`src/rtl/mem_stage_subword_pkg.sv`:
```
// Shared size codes, FSM encoding and alignment helper for the memory-stage
// sub-word front end.
package mem_stage_subword_pkg;

  localparam logic [1:0] SZ_WORD = 2'b00;
  localparam logic [1:0] SZ_HALF = 2'b01;
  localparam logic [1:0] SZ_BYTE = 2'b10;

  localparam logic [0:0] ST_IDLE  = 1'b0;
  localparam logic [0:0] ST_MERGE = 1'b1;

  // The reserved size code 2'b11 is handled as a word access.
  function automatic logic is_misaligned(input logic [1:0] size,
                                         input logic [1:0] addr_lo);
    logic bad;
    case (size)
      SZ_BYTE: bad = 1'b0;
      SZ_HALF: bad = addr_lo[0];
      default: bad = (addr_lo != 2'b00);
    endcase
    return bad;
  endfunction

endpackage

```
`src/rtl/subword_lane.sv`:
```
// Combinational byte/halfword lane logic: extracts and extends a load value
// and builds the merged word for a sub-word store.
module subword_lane
  import mem_stage_subword_pkg::*;
(
  input  logic [31:0] word_i,
  input  logic [1:0]  addr_i,
  input  logic [1:0]  size_i,
  input  logic        signed_i,
  input  logic [15:0] new_data_i,
  output logic [31:0] load_o,
  output logic [31:0] merge_o
);

  logic [7:0]  byte_sel;
  logic [15:0] half_sel;

  always_comb begin
    byte_sel = word_i[{addr_i, 3'b000} +: 8];
    half_sel = word_i[{addr_i[1], 4'b0000} +: 16];
    load_o   = word_i;
    merge_o  = word_i;
    case (size_i)
      SZ_BYTE: begin
        load_o = {{24{signed_i & byte_sel[7]}}, byte_sel};
        merge_o[{addr_i, 3'b000} +: 8] = new_data_i[7:0];
      end
      SZ_HALF: begin
        load_o = {{16{signed_i & half_sel[15]}}, half_sel};
        merge_o[{addr_i[1], 4'b0000} +: 16] = new_data_i;
      end
      default: ;
    endcase
  end

endmodule

```
`src/rtl/mem_stage_subword.sv`:
```
// Memory-stage front end: word accesses pass straight through, sub-word
// stores become a two-cycle read-modify-write with a one-cycle stall.
module mem_stage_subword
  import mem_stage_subword_pkg::*;
#(
  parameter int ADDR_W = 32,
  parameter int CNT_W  = 16
) (
  input  logic              CLK,
  input  logic              RST,
  input  logic              MemWriteM,
  input  logic              MemReadM,
  input  logic [1:0]        MemSizeM,
  input  logic              LoadSignedM,
  input  logic [ADDR_W-1:0] ALUOutM,
  input  logic [31:0]       WriteDataM,
  input  logic [31:0]       RAMReadData,
  output logic              RAMWrite,
  output logic [ADDR_W-1:0] RAMAddr,
  output logic [31:0]       RAMWD,
  output logic [31:0]       LoadDataM,
  output logic              StallM,
  output logic              AlignErrM,
  output logic [CNT_W-1:0]  RmwCount
);

  logic [0:0]        state_q, state_d;
  logic [ADDR_W-1:0] addr_q, addr_d;
  logic [1:0]        size_q, size_d;
  logic [15:0]       data_q, data_d;
  logic [CNT_W-1:0]  rmw_count_q, rmw_count_d;

  logic        in_idle, misaligned, is_word;
  logic        word_store, sub_store, do_load;
  logic [1:0]  lane_addr, lane_size;
  logic [31:0] lane_load, lane_merge;

  always_comb begin
    in_idle    = (state_q == ST_IDLE);
    misaligned = is_misaligned(MemSizeM, ALUOutM[1:0]);
    is_word    = (MemSizeM != SZ_HALF) && (MemSizeM != SZ_BYTE);
    word_store = in_idle && MemWriteM && !misaligned && is_word;
    sub_store  = in_idle && MemWriteM && !misaligned && !is_word;
    // A simultaneous read+write is a store, so the load path stays quiet.
    do_load    = in_idle && MemReadM && !MemWriteM && !misaligned;
    lane_addr  = in_idle ? ALUOutM[1:0] : addr_q[1:0];
    lane_size  = in_idle ? MemSizeM : size_q;
  end

  // One lane unit serves both directions: live inputs in IDLE, latched in MERGE.
  subword_lane u_lane (
    .word_i     (RAMReadData),
    .addr_i     (lane_addr),
    .size_i     (lane_size),
    .signed_i   (LoadSignedM),
    .new_data_i (data_q),
    .load_o     (lane_load),
    .merge_o    (lane_merge)
  );

  always_comb begin
    RAMWrite  = !RST && (word_store || (state_q == ST_MERGE));
    StallM    = !RST && sub_store;
    AlignErrM = in_idle && (MemReadM || MemWriteM) && misaligned;
    RAMAddr   = in_idle ? {ALUOutM[ADDR_W-1:2], 2'b00} : {addr_q[ADDR_W-1:2], 2'b00};
    RAMWD     = in_idle ? WriteDataM : lane_merge;
    LoadDataM = do_load ? lane_load : 32'h0;
    RmwCount  = rmw_count_q;
  end

  always_comb begin
    state_d     = state_q;
    addr_d      = addr_q;
    size_d      = size_q;
    data_d      = data_q;
    rmw_count_d = rmw_count_q;
    case (state_q)
      ST_IDLE: begin
        if (sub_store) begin
          state_d = ST_MERGE;
          addr_d  = ALUOutM;
          size_d  = MemSizeM;
          data_d  = WriteDataM[15:0];
        end
      end
      ST_MERGE: begin
        state_d     = ST_IDLE;
        rmw_count_d = rmw_count_q + {{(CNT_W-1){1'b0}}, 1'b1};
      end
      default: state_d = ST_IDLE;
    endcase
  end

  always_ff @(posedge CLK or posedge RST) begin
    if (RST) begin
      state_q     <= ST_IDLE;
      addr_q      <= '0;
      size_q      <= '0;
      data_q      <= '0;
      rmw_count_q <= '0;
    end else begin
      state_q     <= state_d;
      addr_q      <= addr_d;
      size_q      <= size_d;
      data_q      <= data_d;
      rmw_count_q <= rmw_count_d;
    end
  end

endmodule

```
`config.mk`:
```
export PLATFORM = asap7
export DESIGN_NAME = mem_stage_subword
export DESIGN_NICKNAME = d
export VERILOG_FILES = /design/src/rtl/mem_stage_subword_pkg.sv /design/src/rtl/subword_lane.sv /design/src/rtl/mem_stage_subword.sv
export SDC_FILE = /design/constraint.sdc
export NUM_CORES = 1
export LEC_CHECK = 0
export ABC_AREA = 1
export ABC_CLOCK_PERIOD_IN_PS = 260
export BUFFER_PORTS_ARGS = -buffer_cell BUFx2_ASAP7_75t_R
export CAP_MARGIN = 15
export CORE_AREA = 1 1 20.5 11
export CORNER = BC
export DETAILED_ROUTE_END_ITERATION = 8
export DIE_AREA = 0 0 21.5 12
export PLACE_DENSITY = 0.88
export SETUP_SLACK_MARGIN = 2.0
export SLEW_MARGIN = 15
export SYNTH_ARGS = -nofsm -noshare
export SYNTH_HDL_FRONTEND = slang
export SYNTH_SLANG_ARGS = --single-unit
export TNS_END_PERCENT = 1
```
`constraint.sdc`:
```
# times in ps, capacitances in fF
create_clock -name CLK -period 260 [get_ports CLK]
set_input_delay 26 -clock CLK [delete_from_list [all_inputs] [get_ports CLK]]
set_output_delay 26 -clock CLK [all_outputs]
set_load 2 [all_outputs]
```
After elaboration in Yosys (flattened, before gate mapping)
Index checks and enable logic that the tools add are counted.
{"block": "classes", "reduce_logical": 20, "eq_ne": 6, "bitwise_logic": 3, "muxes": 12, "shift": 6, "add_sub_neg": 3}
{"cell": "$pmux W32 S2", "count": 2}
{"cell": "$mux W32", "count": 3}
{"cell": "$bwmux W32", "count": 2}
{"cell": "$shift A16 B7 Y32 const A", "count": 1}
{"cell": "$shift A8 B7 Y32 const A", "count": 1}
{"cell": "$shiftx A16 B7 Y32", "count": 1}
{"cell": "$shiftx A32 B6 Y16", "count": 1}
{"cell": "$shiftx A32 B6 Y8", "count": 1}
{"cell": "$shiftx A8 B7 Y32", "count": 1}
{"cell": "$add A16 B1 Y16 const B", "count": 1}
{"cell": "$neg A5 Y7", "count": 2}
{"cell": "$logic_and A1 B1 Y1", "count": 12}
{"cell": "$eq A2 B1 Y1 const B", "count": 2}
{"cell": "$eq A2 B2 Y1 const B", "count": 2}
{"cell": "$logic_not A1 Y1", "count": 4}
{"cell": "$mux W2", "count": 2}
{"cell": "$pmux W1 S2", "count": 2}
{"cell": "$and A1 B1 Y1", "count": 2}
{"cell": "$logic_or A1 B1 Y1", "count": 2}
{"cell": "$ne A2 B1 Y1 const B", "count": 1}
{"cell": "$ne A2 B2 Y1 const B", "count": 1}
{"cell": "$reduce_and A2 Y1", "count": 1}
{"cell": "$reduce_bool A2 Y1", "count": 1}
{"cell": "$mux W1", "count": 1}
{"cell": "$not A1 Y1", "count": 1}
{"block": "totals", "ff_bits": 67, "output_inout_bits": 115, "input_bits": 103, "wordCells": 55}

Logic depth before layout (Yosys ltp)
Gate-level depths: netlist of the first run.
{"block": "logic_depth", "ltp_word": 7, "ltp_mapped": 10, "ltp_nobuf": 9}

Cells and area by module
Synthesis of the first run repeated with hierarchy kept, for this count alone.
{"block": "hier_totals", "hier_cells": 1005, "hier_area_um2": 113.316}
{"mod": "mem_stage_subword", "seq_area_each_um2": 25.398, "cells_each": 558, "area_each_um2": 73.017, "instances": 1}
{"mod": "subword_lane", "seq_area_each_um2": 0.000, "cells_each": 447, "area_each_um2": 40.299, "instances": 1}

Least setup slack after synthesis of the first run
OpenSTA, ideal clock, no wires.
{"block": "synth_timing", "path_kind": "input port to output port", "from": "input RST", "to": "output StallM", "arrival_ps": 211.5, "cell_stages": 2, "n_path_buf": 0, "required_ps": 234.0, "slack_ps": 22.5, "cell_sequence": "INVx1 AND2x2"}
{"block": "synth_between", "elab_chain_cells": 2}
{"element": "from (decl)", "line_no": "mem_stage_subword.sv:10", "text": "input logic RST,"}
{"element": "$logic_not A1 Y1 (no source line)"}
{"element": "$logic_and A1 B1 Y1", "line_no": "mem_stage_subword.sv:63", "text": "StallM = !RST && sub_store;"}
{"element": "to (decl)", "line_no": "mem_stage_subword.sv:22", "text": "output logic StallM,"}
No other way between the ends.

Worst setup path in the final report of the first run
{"block": "layout_timing", "from": "register state_q", "to": "output RAMWD[15]"}
{"block": "layout_between", "elab_chain_cells": 6, "word_cells_on_any_way": 14, "cone_classes": "2 x add/sub; 2 x eq/ne; 4 x shift; 6 x mux"}
{"element": "from (decl)", "line_no": "mem_stage_subword.sv:27", "text": "logic [0:0] state_q, state_d;"}
{"element": "from (signal assigned)", "line_no": "mem_stage_subword.sv:102", "text": "state_q <= state_d;"}
{"element": "$mux W2", "line_no": "mem_stage_subword.sv:46", "text": "lane_addr = in_idle ? ALUOutM[1:0] : addr_q[1:0];"}
{"element": "$neg A5 Y7, on equally long branches", "line_no": "subword_lane.sv:30, subword_lane.sv:26"}
{"element": "$shiftx A16 B7 Y32 (tied with other cells)", "line_no": "subword_lane.sv:30", "text": "merge_o[{addr_i[1], 4'b0000} +: 16] = new_data_i;"}
{"element": "$bwmux W32, on equally long branches", "line_no": "subword_lane.sv:30, subword_lane.sv:26"}
{"element": "$pmux W32 S2", "line_no": "subword_lane.sv:23", "text": "case (size_i)"}
{"element": "$mux W32 *", "line_no": "mem_stage_subword.sv:66", "text": "RAMWD = in_idle ? WriteDataM : lane_merge;"}
{"element": "to (decl)", "line_no": "mem_stage_subword.sv:20", "text": "output logic [31:0] RAMWD,"}
Mark *: on every way between the ends. The rest lies on a longest branch, timed or not.

==> flow_metrics.env, run 1 <==
export IMPL_clockRootBuffer="BUFx4"
export IMPL_syn_cell_area_um2=103
export IMPL_syn2layout_area_growth_pct=30.6
export IMPL_viasPerCell=7.29
export IMPL_slew_headroom_pct=59.9
export IMPL_fin_skew_ps=2.92
export IMPL_ys_ff_latch=67
export IMPL_design_portCount=218
export IMPL_worst_path_max_fanout=35
export IMPL_outcome="complete, but fails checks"
export IMPL_drv_cap=0
export IMPL_ant_nets=0
export IMPL_yosysUniqueCellTypes=28
export IMPL_drc=0
export IMPL_cp_cell_sequence="BUFx3 > NOR2x2 > NOR2x2 > BUFx10 > AND2x2 > NOR2x1 > AOI22x1 > AOI21x1 > BUFx3"
export IMPL_power_mw=1.72
export IMPL_cp_start_kind="flop"
export IMPL_violations="setup timing"
export IMPL_io_buffer_count=215
export IMPL_slew_viol_final=0
export IMPL_cp_slowest_cell="DFFASRHQNx1"
export IMPL_post_dp_cell_area_um2=123
export IMPL_clkSlewWorstSetupHoldPaths_ps=19
export IMPL_cts_made_buffers=9
export IMPL_grt_start_max_net_pins=58
export IMPL_register_area_um2=25.4
export IMPL_path_buf_inv=3
export IMPL_fin_crit_ps=302
export IMPL_cts_tree="done"
export IMPL_start_util_pct=54.7
export IMPL_first_global_vias=9044
export IMPL_worst_setup_path_type="flop to output pin"
export IMPL_rsz0062_at_grt="yes"
export IMPL_grt_pass1_wl_um=4590
export IMPL_finalSetupTns_ps=-2140
export IMPL_die_area_um2=258
export IMPL_multi_input_area_um2=69.5
export IMPL_hold_viol=0
export IMPL_dr_pass1_iters=4
export IMPL_layout_setup_ws_ps=-41.8
export IMPL_overflow=0
export IMPL_yosys_warnings=1
export IMPL_fillCellCount=829
export IMPL_slowest_delay_ps=50
export IMPL_htree_levels=3
export IMPL_num_vias=9630
export IMPL_antenna_cells=0
export IMPL_die_h_um=12
export IMPL_wl_um=2940
export IMPL_wl_per_cell_um=2.23
export IMPL_end_kind="output pin"
export IMPL_arrival_ps=276
export IMPL_vdd_ir_drop_max_uv=4160
export IMPL_dp_hpwl_um=2120
export IMPL_fin_area_um2=135
export IMPL_clockBufferDepth=2
export IMPL_hold_class="input pin to flop"
export IMPL_core_area_um2=189
export IMPL_gr_usage_all_layers_pct=13.5
export IMPL_clock_latency_ps=48
export IMPL_tightest_slew_ps=128
export IMPL_avgSynthCellArea_um2=0.114
export IMPL_postSynthCellCount=903
export IMPL_drive_above_1_share_pct=34.3
export IMPL_clkSinkCount=67
export IMPL_routabilityCongestion=0.629
export IMPL_cpLargestDelayFamily="simple AND/OR/NAND/NOR gates"
export IMPL_first_iter_violations=171
export IMPL_fin_nets=1347
export IMPL_p_leak_nw=76.1
export IMPL_cp_required_ps=234
export IMPL_rows=36
export IMPL_die_x_um=21.5
export IMPL_setup_viol=80
export IMPL_fin_crit_sh_pct=116
export IMPL_power_density_nw_per_um2=12800
export IMPL_fmax_ghz=3.31
export IMPL_yosysSeqAreaShare_pct=24.6
-- placed cells by master (no fill, tap or decap), types with 3 or more instances in the layout --
cell type | netlist | routed
AOI211x1 | 3 | 3
BUFx2 | 50 | 212
NAND2x2 | 4 | 12
AND3x1 | 10 | 10
BUFx3 | 18 | 80
BUFx6f | 3 | 33
INVx5 | 0 | 4
NOR2x1 | 185 | 177
INVx2 | 5 | 5
OAI22x1 | 7 | 7
AO21x1 | 94 | 94
DFFASRHQNx1 | 67 | 67
OA21x2 | 18 | 18
NAND2x1 | 123 | 115
AOI22x1 | 9 | 9
BUFx4 | 0 | 10
AND2x2 | 10 | 10
TIEHIx1 | 1 | 67
AOI21x1 | 159 | 159
INVx1 | 74 | 69
INVx3 | 0 | 5
OAI21x1 | 35 | 35
NOR2x2 | 4 | 13
XOR2x2 | 12 | 12
-- Yosys cell counts (all sizes together) --
| cell type | number | area (um^2) |
|---|---|---|
| AND2 | 11 | 1.02 |
| AND3 | 10 | 0.875 |
| AO21 | 94 | 8.22 |
| AOI21 | 159 | 18.5 |
| AOI211 | 3 | 0.525 |
| AOI22 | 9 | 1.31 |
| BUF | 73 | 5.89 |
| DFFASRHQN | 67 | 25.4 |
| INV | 79 | 3.53 |
| NAND2 | 127 | 11.3 |
| NAND3 | 2 | 0.321 |
| NOR2 | 189 | 16.8 |
| NOR3 | 2 | 0.321 |
| OA21 | 18 | 1.84 |
| OAI21 | 35 | 4.08 |
| OAI22 | 7 | 1.02 |
| OR2 | 2 | 0.175 |
| OR3 | 2 | 0.175 |
| TIEHI | 1 | 0.0437 |
| TIELO | 1 | 0.0437 |
| XOR2 | 12 | 1.92 |
-- power by group --
group	leakage (nW)	internal (mW)	switching (mW)	total, mW
clock	1.28	0.117	0.164	0.280
combinational	67.3	0.398	0.501	0.899
sequential	7.51	0.437	0.108	0.546
total	76.1	0.952	0.773	1.72
-- worst reg2reg max path, stage by stage, from the launching register on --
cell and delay [ps]:
DFFASRHQNx1 50, BUFx4 38, AND2x2 33, NAND2x1 14
NOR2x2 25, BUFx3 41, NOR2x1 13, AO21x1 13
-- sequential cells by signal (all words and copies together), names as in the netlist --
register	cells
RmwCount	16
addr_q	32
state_q	1
data_q	16
size_q	2
-- per-stage QoR --
step / utilization [%] / hold WS, ps / cells / setup WS [ps]
6_report: 71.5 / 2.03 / 1321 / -41.8
3_3_place_gp: 65.3 / 41.8 / 1226 / 8.35
4_1_cts: 71.0 / 0.398 / 1319 / -29.5
3_5_place_dp: 65.3 / 42.0 / 1226 / 4.65
2_1_floorplan: - / 28.9 / 970 / 22.5
5_1_grt: 71.5 / 0.170 / 1321 / -43.5
-- worst paths after layout --
path | startpoint | end | depth (start not counted) | slack (ps)
worst min register to register | RmwCount[4] | RmwCount[4] | 2 | 51
worst max register to register | state_q | addr_q[1] | 7 | 20
max in group asynchronous | RST | addr_q[5] | 4 | 156
min in group asynchronous | RST | RmwCount[4] | 3 | 3
worst max-delay path | state_q | RAMWD[15] | 9 | -42
worst min-delay path | ALUOutM[31] | addr_q[31] | 3 | 2
-- final cells by class --
class | count | share of cell area (%)
Timing Repair Buffer | 335 | 21.9
Tap cell | 72 | 1.55
Clock buffer | 10 | 0.810
Inverter | 79 | 2.73
Tie cell | 69 | 2.24
Sequential cell | 67 | 18.8
Clock inverter | 6 | 0.421
Multi-Input combinational cell | 683 | 51.5
-- cells by family after synthesis --
| logic type | synth area share, % |
|---|---|
| and+or+nand+nor | 30.0 |
| AOI/OAI and AO/OA | 34.4 |
| buffers and inverters | 9.11 |
| DFF | 24.6 |
| xor gates and xnor gates | 1.86 |
| other | 0.0846 |
-- layer usage --
metal,track usage [%],vias up,routed length [um]
M7,0,-,0
M2,29.8,5023,916
M3,27.3,873,1410
M5,5.23,0,182
M4,3.84,202,428
M6,0,0,0
M1,-,3532,-
-- timing repair --
item | in CTS | in global routing
setup endpoints to repair | 65 | 80
resized for setup | 91 | 28
endpoints found under the hold margin | 73 | 2
hold buffers | 51 | 2
setup buffers | 16 | 0
pin swaps | 31 | 22
gates cloned | 10 | 0
(Power assumes the default switching activity.)
==> run 2, diff against run 1 <==
--- a/config.mk
+++ b/config.mk
@@ -14,4 +14,5 @@
 export DETAILED_ROUTE_END_ITERATION = 8
 export DIE_AREA = 0 0 21.5 12
+export HOLD_SLACK_MARGIN = 5.0
 export PLACE_DENSITY = 0.88
 export SETUP_SLACK_MARGIN = 2.0
==> constraint.sdc (replaced) <==
# times in ps, capacitances in fF
create_clock -name CLK -period 260 [get_ports CLK]
set_input_delay 26 -clock CLK [delete_from_list [all_inputs] [get_ports CLK]]
set_output_delay 26 -clock CLK [all_outputs]
set_load 5 [all_outputs]
==> flow_metrics.env, run 2 (synthesis gave the netlist of run 1 again) <==
export IMPL_outcome="complete, but fails checks"
export IMPL_violations="setup timing"
export IMPL_end_kind="output pin"
export IMPL_ant_nets=0
export IMPL_fin_area_um2=139
export IMPL_dp_cells=1234
export IMPL_p_leak_nw=78.1
export IMPL_drive_above_1_share_pct=37.2
export IMPL_top_register="addr_q"
export IMPL_tightest_slew_ps=114
export IMPL_vdd_ir_drop_max_uv=4410
export IMPL_die_x_um=21.5
export IMPL_largest_reg_flops=32
export IMPL_fin_crit_ps=299
export IMPL_wl_per_cell_um=2.31
export IMPL_syn2layout_area_growth_pct=34.5
export IMPL_instances_no_fill=1375
export IMPL_design_portCount=218
export IMPL_worst_setup_path_type="flop to output pin"
export IMPL_rows=36
export IMPL_core_area_um2=189
export IMPL_layout_setup_ws_ps=-39.4
export IMPL_die_area_um2=258
export IMPL_drv_cap=0
export IMPL_wl_um=3180
export IMPL_io_buffer_count=215
export IMPL_antenna_cells=0
export IMPL_clock_latency_ps=48
export IMPL_num_vias=10100
export IMPL_first_iter_violations=267
export IMPL_fin_crit_sh_pct=115
export IMPL_gr_usage_all_layers_pct=14.7
export IMPL_cp_start_kind="flop"
export IMPL_dp_hpwl_um=2190
export IMPL_drc=0
export IMPL_m4_wirelength_um=477
export IMPL_clockBufferDepth=2
export IMPL_final_common_cell="BUFx2"
export IMPL_clkSlewWorstSetupHoldPaths_ps=19
export IMPL_first_global_vias=9588
export IMPL_htree_levels=3
export IMPL_cts_tree="done"
export IMPL_grt_pass1_wl_um=4900
export IMPL_post_dp_cell_area_um2=124
export IMPL_final_core_util_pct=73.6
export IMPL_cts_made_buffers=9
export IMPL_slew_viol_final=0
export IMPL_setup_viol=90
export IMPL_rsz0062_at_grt="yes"
export IMPL_cp_slowest_cell="DFFASRHQNx1"
export IMPL_die_h_um=12
export IMPL_r2r_slack_ps=18
export IMPL_slew_headroom_pct=64.3
export IMPL_overflow=0
export IMPL_slowest_delay_ps=48
export IMPL_power_mw=1.81
export IMPL_clockRootBuffer="BUFx4"
export IMPL_arrival_ps=273
export IMPL_fin_skew_ps=3.50
export IMPL_hold_viol=0
export IMPL_fillCellCount=807
export IMPL_wl_m3_um=1550
export IMPL_routabilityCongestion=0.629
export IMPL_fin_nets=1401
export IMPL_start_util_pct=54.7
export IMPL_hold_class="input pin to flop"
export IMPL_grt_start_max_net_pins=42
export IMPL_holdWs_ps=8.10
export IMPL_dr_pass1_iters=4
export IMPL_worst_path_max_fanout=8
export IMPL_layout_common_cells="BUFx2 (247), NOR2x1 (175), AOI21x1 (159), NAND2x1 (115), BUFx3 (104)"
export IMPL_wl_m2_um=947
export IMPL_power_density_nw_per_um2=13000
export IMPL_clkSinkCount=67
export IMPL_cp_required_ps=234
export IMPL_fmax_ghz=3.34
export IMPL_cp_cell_sequence="BUFx3 > AND2x4 > NOR2x2 > BUFx6f > NOR2x2 > OAI21x1 > NOR2x1 > AOI21x1 > BUFx6f > AOI21x1 > BUFx3"
export IMPL_viasPerCell=7.32
==> run 2: changes by cell type in the layout (fill, tap and decap cells not counted), sizes merged <==
| cell | change |
|---|---|
| CKINVDC | +2 |
| INV | -1 |
| BUF | +53 |
==> run 2: cell type report <==
type	count	area, um^2	area share, %
clock buffers	9	0.919	0.661
well taps	72	2.10	1.51
tie cells	69	3.02	2.17
flip-flops and latches	67	25.4	18.3
multi-input cells	683	69.7	50.1
clock inverters	7	1.14	0.818
inverters	79	3.67	2.64
repair buffers	389	33.1	23.8
==> run 2: per-stage QoR <==
step	setup WS, ps	setup TNS (ps)
CTS	-34.0	-1847
detailed placement	1.57	0
finish	-39.4	-2155
floorplan	16.9	0
global route	-46.6	-2829
global placement	7.65	0
==> run 2: critical path, delay by kind of cell, from the launching register on <==
kind | cells | cell delay [ps]
buffers and inverters | 4 | 78
and+or+nand+nor | 4 | 53
DFF | 1 | 48
AOI/OAI and AO/OA | 3 | 39
==> run 2: worst paths after layout <==
kind,startpoint,cells after the start,to
min in group asynchronous,RST,4,data_q[15]
worst max-delay path,state_q,11,LoadDataM[22]
worst min-delay path,MemSizeM[0],3,size_q[0]
worst min register to register,RmwCount[15],1,RmwCount[15]
max in group asynchronous,RST,4,addr_q[5]
worst max register to register,state_q,9,addr_q[13]
==> run 2: layer usage <==
metal / global-route usage, % / share of wire, % / vias up
M3: 30.1 / 49 / 998
M1: - / - / 3640
M4: 4.79 / 15 / 219
M2: 31.2 / 30 / 5202
M7: 0.242 / 0.13 / -
M6: 0.0240 / 0.063 / 2
M5: 5.37 / 6.1 / 8
==> run 2: what timing repair did <==
| action | 4_1_cts | 5_1_grt |
|---|---|---|
| gates resized for setup | 120 | 12 |
| pin swaps | 28 | 18 |
| hold endpoints to repair | 58 | 0 |
| hold buffers | 96 | 0 |
| endpoints found under the setup margin | 65 | 95 |
| gates cloned | 9 | 0 |
| setup buffers | 17 | 3 |
==> run 2: power breakdown <==
part,internal (mW),switching (mW),leakage [nW]
registers,0.437,0.109,7.51
clock network,0.105,0.177,1.25
logic,0.409,0.576,69.4
total,0.951,0.862,78.1
==> run 3, diff against run 2 <==
CORE_AREA = 1 1 25.5 13.5   (was 1 1 20.5 11)
DIE_AREA = 0 0 26.5 14.5   (was 0 0 21.5 12)
PLACE_DENSITY = 0.63   (was 0.88)
RECOVER_POWER = 50   (was default)
==> flow_metrics.env, run 3 (synthesis gave the netlist of run 1 again) <==
export IMPL_fin_skew_ps=2.42
export IMPL_m4_wirelength_um=403
export IMPL_fin_crit_ps=288
export IMPL_die_area_um2=384
export IMPL_post_place_ws_ps=1.33
export IMPL_dr_pass1_iters=4
export IMPL_setup_viol=84
export IMPL_clock_latency_ps=42
export IMPL_grt_pass1_wl_um=4780
export IMPL_largest_reg_flops=32
export IMPL_dp_hpwl_um=2520
export IMPL_outcome="complete, but fails checks"
export IMPL_cp_start_kind="flop"
export IMPL_worst_path_max_fanout=6
export IMPL_clockRootBuffer="BUFx8"
export IMPL_slew_headroom_pct=58.3
export IMPL_top_register="addr_q"
export IMPL_cts_tree="done"
export IMPL_first_global_vias=8789
export IMPL_drive_above_1_share_pct=34.1
export IMPL_core_area_um2=304
export IMPL_overflow=0
export IMPL_first_iter_violations=133
export IMPL_drv_cap=0
export IMPL_die_x_um=26.5
export IMPL_io_buffer_count=215
export IMPL_vdd_ir_drop_max_uv=3610
export IMPL_wl_m2_um=1320
export IMPL_cp_cell_sequence="BUFx6f > AND2x4 > NOR2x2 > BUFx6f > OAI21x1 > AOI21x1 > AOI21x1 > BUFx6f > AOI21x1 > BUFx3"
export IMPL_final_common_cell="BUFx2"
export IMPL_fmax_ghz=3.47
export IMPL_num_vias=9484
export IMPL_clkSinkCount=67
export IMPL_fin_nets=1351
export IMPL_slowest_delay_ps=47
export IMPL_htree_levels=3
export IMPL_power_mw=1.87
export IMPL_design_portCount=218
export IMPL_path_buf_inv=4
export IMPL_cts_made_buffers=9
export IMPL_cp_required_ps=234
export IMPL_cp_slowest_cell="DFFASRHQNx1"
export IMPL_fin_area_um2=136
export IMPL_clkSlewWorstSetupHoldPaths_ps=13
export IMPL_die_h_um=14.5
export IMPL_start_util_pct=34.0
export IMPL_r2r_slack_ps=26
export IMPL_wl_m3_um=1290
export IMPL_wl_per_cell_um=2.38
export IMPL_post_dp_cell_area_um2=125
export IMPL_viasPerCell=7.05
export IMPL_rsz0062_at_grt="yes"
export IMPL_power_density_nw_per_um2=13800
export IMPL_hold_class="input pin to flop"
export IMPL_drc=0
export IMPL_holdWs_ps=9.19
export IMPL_rows=46
export IMPL_gr_usage_all_layers_pct=10.1
export IMPL_layout_setup_ws_ps=-28.2
export IMPL_syn2layout_area_growth_pct=31.3
export IMPL_arrival_ps=262
export IMPL_wl_um=3200
export IMPL_violations="setup timing"
export IMPL_ant_nets=0
export IMPL_grt_start_max_net_pins=58
export IMPL_hold_viol=0
export IMPL_slew_viol_final=0
export IMPL_end_kind="output pin"
export IMPL_cpLargestDelayFamily="buffers and inverters"
export IMPL_tightest_slew_ps=134
export IMPL_antenna_cells=0
export IMPL_fin_crit_sh_pct=111
export IMPL_clockBufferDepth=2
export IMPL_worst_setup_path_type="flop to output pin"
export IMPL_layout_common_cells="BUFx2 (214), NOR2x1 (179), AOI21x1 (159), NAND2x1 (117), AO21x1 (94)"
export IMPL_p_leak_nw=76.1
export IMPL_routabilityCongestion=0.568
==> run 3: path summary, 6_finish.rpt <==
check / from / to / depth (start not counted)
max in group asynchronous: RST / RmwCount[4] / 3
hold / removal: ALUOutM[14] / addr_q[14] / 3
setup / recovery: state_q / LoadDataM[26] / 10
hold reg to reg: RmwCount[13] / RmwCount[13] / 1
setup reg to reg: state_q / RmwCount[13] / 8
min in group asynchronous: RST / addr_q[0] / 3
==> run 3: layout make-up <==
cell class | instances | area (um^2)
repair buffers | 339 | 29.3
clock buffers | 11 | 1.98
flip-flops and latches | 67 | 25.4
fillers | 1667 | 168
inverters | 79 | 3.63
clock inverters | 5 | 0.423
tie cells | 69 | 3.02
well taps | 92 | 2.68
multi-input cells | 683 | 69.3
==> run 3: metal layers <==
layer	part of all wire [%]	track usage (%)	vias up
M4	13	4.05	185
M2	41	25.5	5112
M3	40	16.6	647
M1	-	-	3540
M6	0	0	0
M5	5.7	3.50	0
M7	0	0	-
==> run 3: where the power goes <==
group / internal [mW] / total [mW] / switching (mW)
clock network: 0.211 / 0.379 / 0.169
logic: 0.391 / 0.949 / 0.557
registers: 0.440 / 0.546 / 0.106
total: 1.04 / 1.87 / 0.832
==> run 3: worst register-to-register path, stage by stage (launching register included) <==
cell,delay [ps]
DFFASRHQNx1,47
BUFx3,21
BUFx3,23
NOR2x1,19
AND2x2,23
NAND3x1,30
NOR3x1,22
NAND2x1,12
XOR2x2,25
==> run 3: per-stage QoR <==
| stage | instances | TNS [ps] | util, % |
|---|---|---|---|
| 2_1_floorplan | 970 | 0 | - |
| 3_3_place_gp | 1258 | 0 | 41.1 |
| 3_5_place_dp | 1258 | 0 | 41.1 |
| 4_1_cts | 1343 | -1603 | 44.2 |
| 5_1_grt | 1345 | -2646 | 44.7 |
| 6_report | 1345 | -1759 | 44.7 |
==> run 3: repair_timing <==
item,in CTS,in global routing
endpoints found under the hold margin,50,0
resized for setup,62,43
setup buffers,16,2
pin swaps,12,11
endpoints found under the setup margin,89,89
gates cloned,3,1
hold buffers,50,0
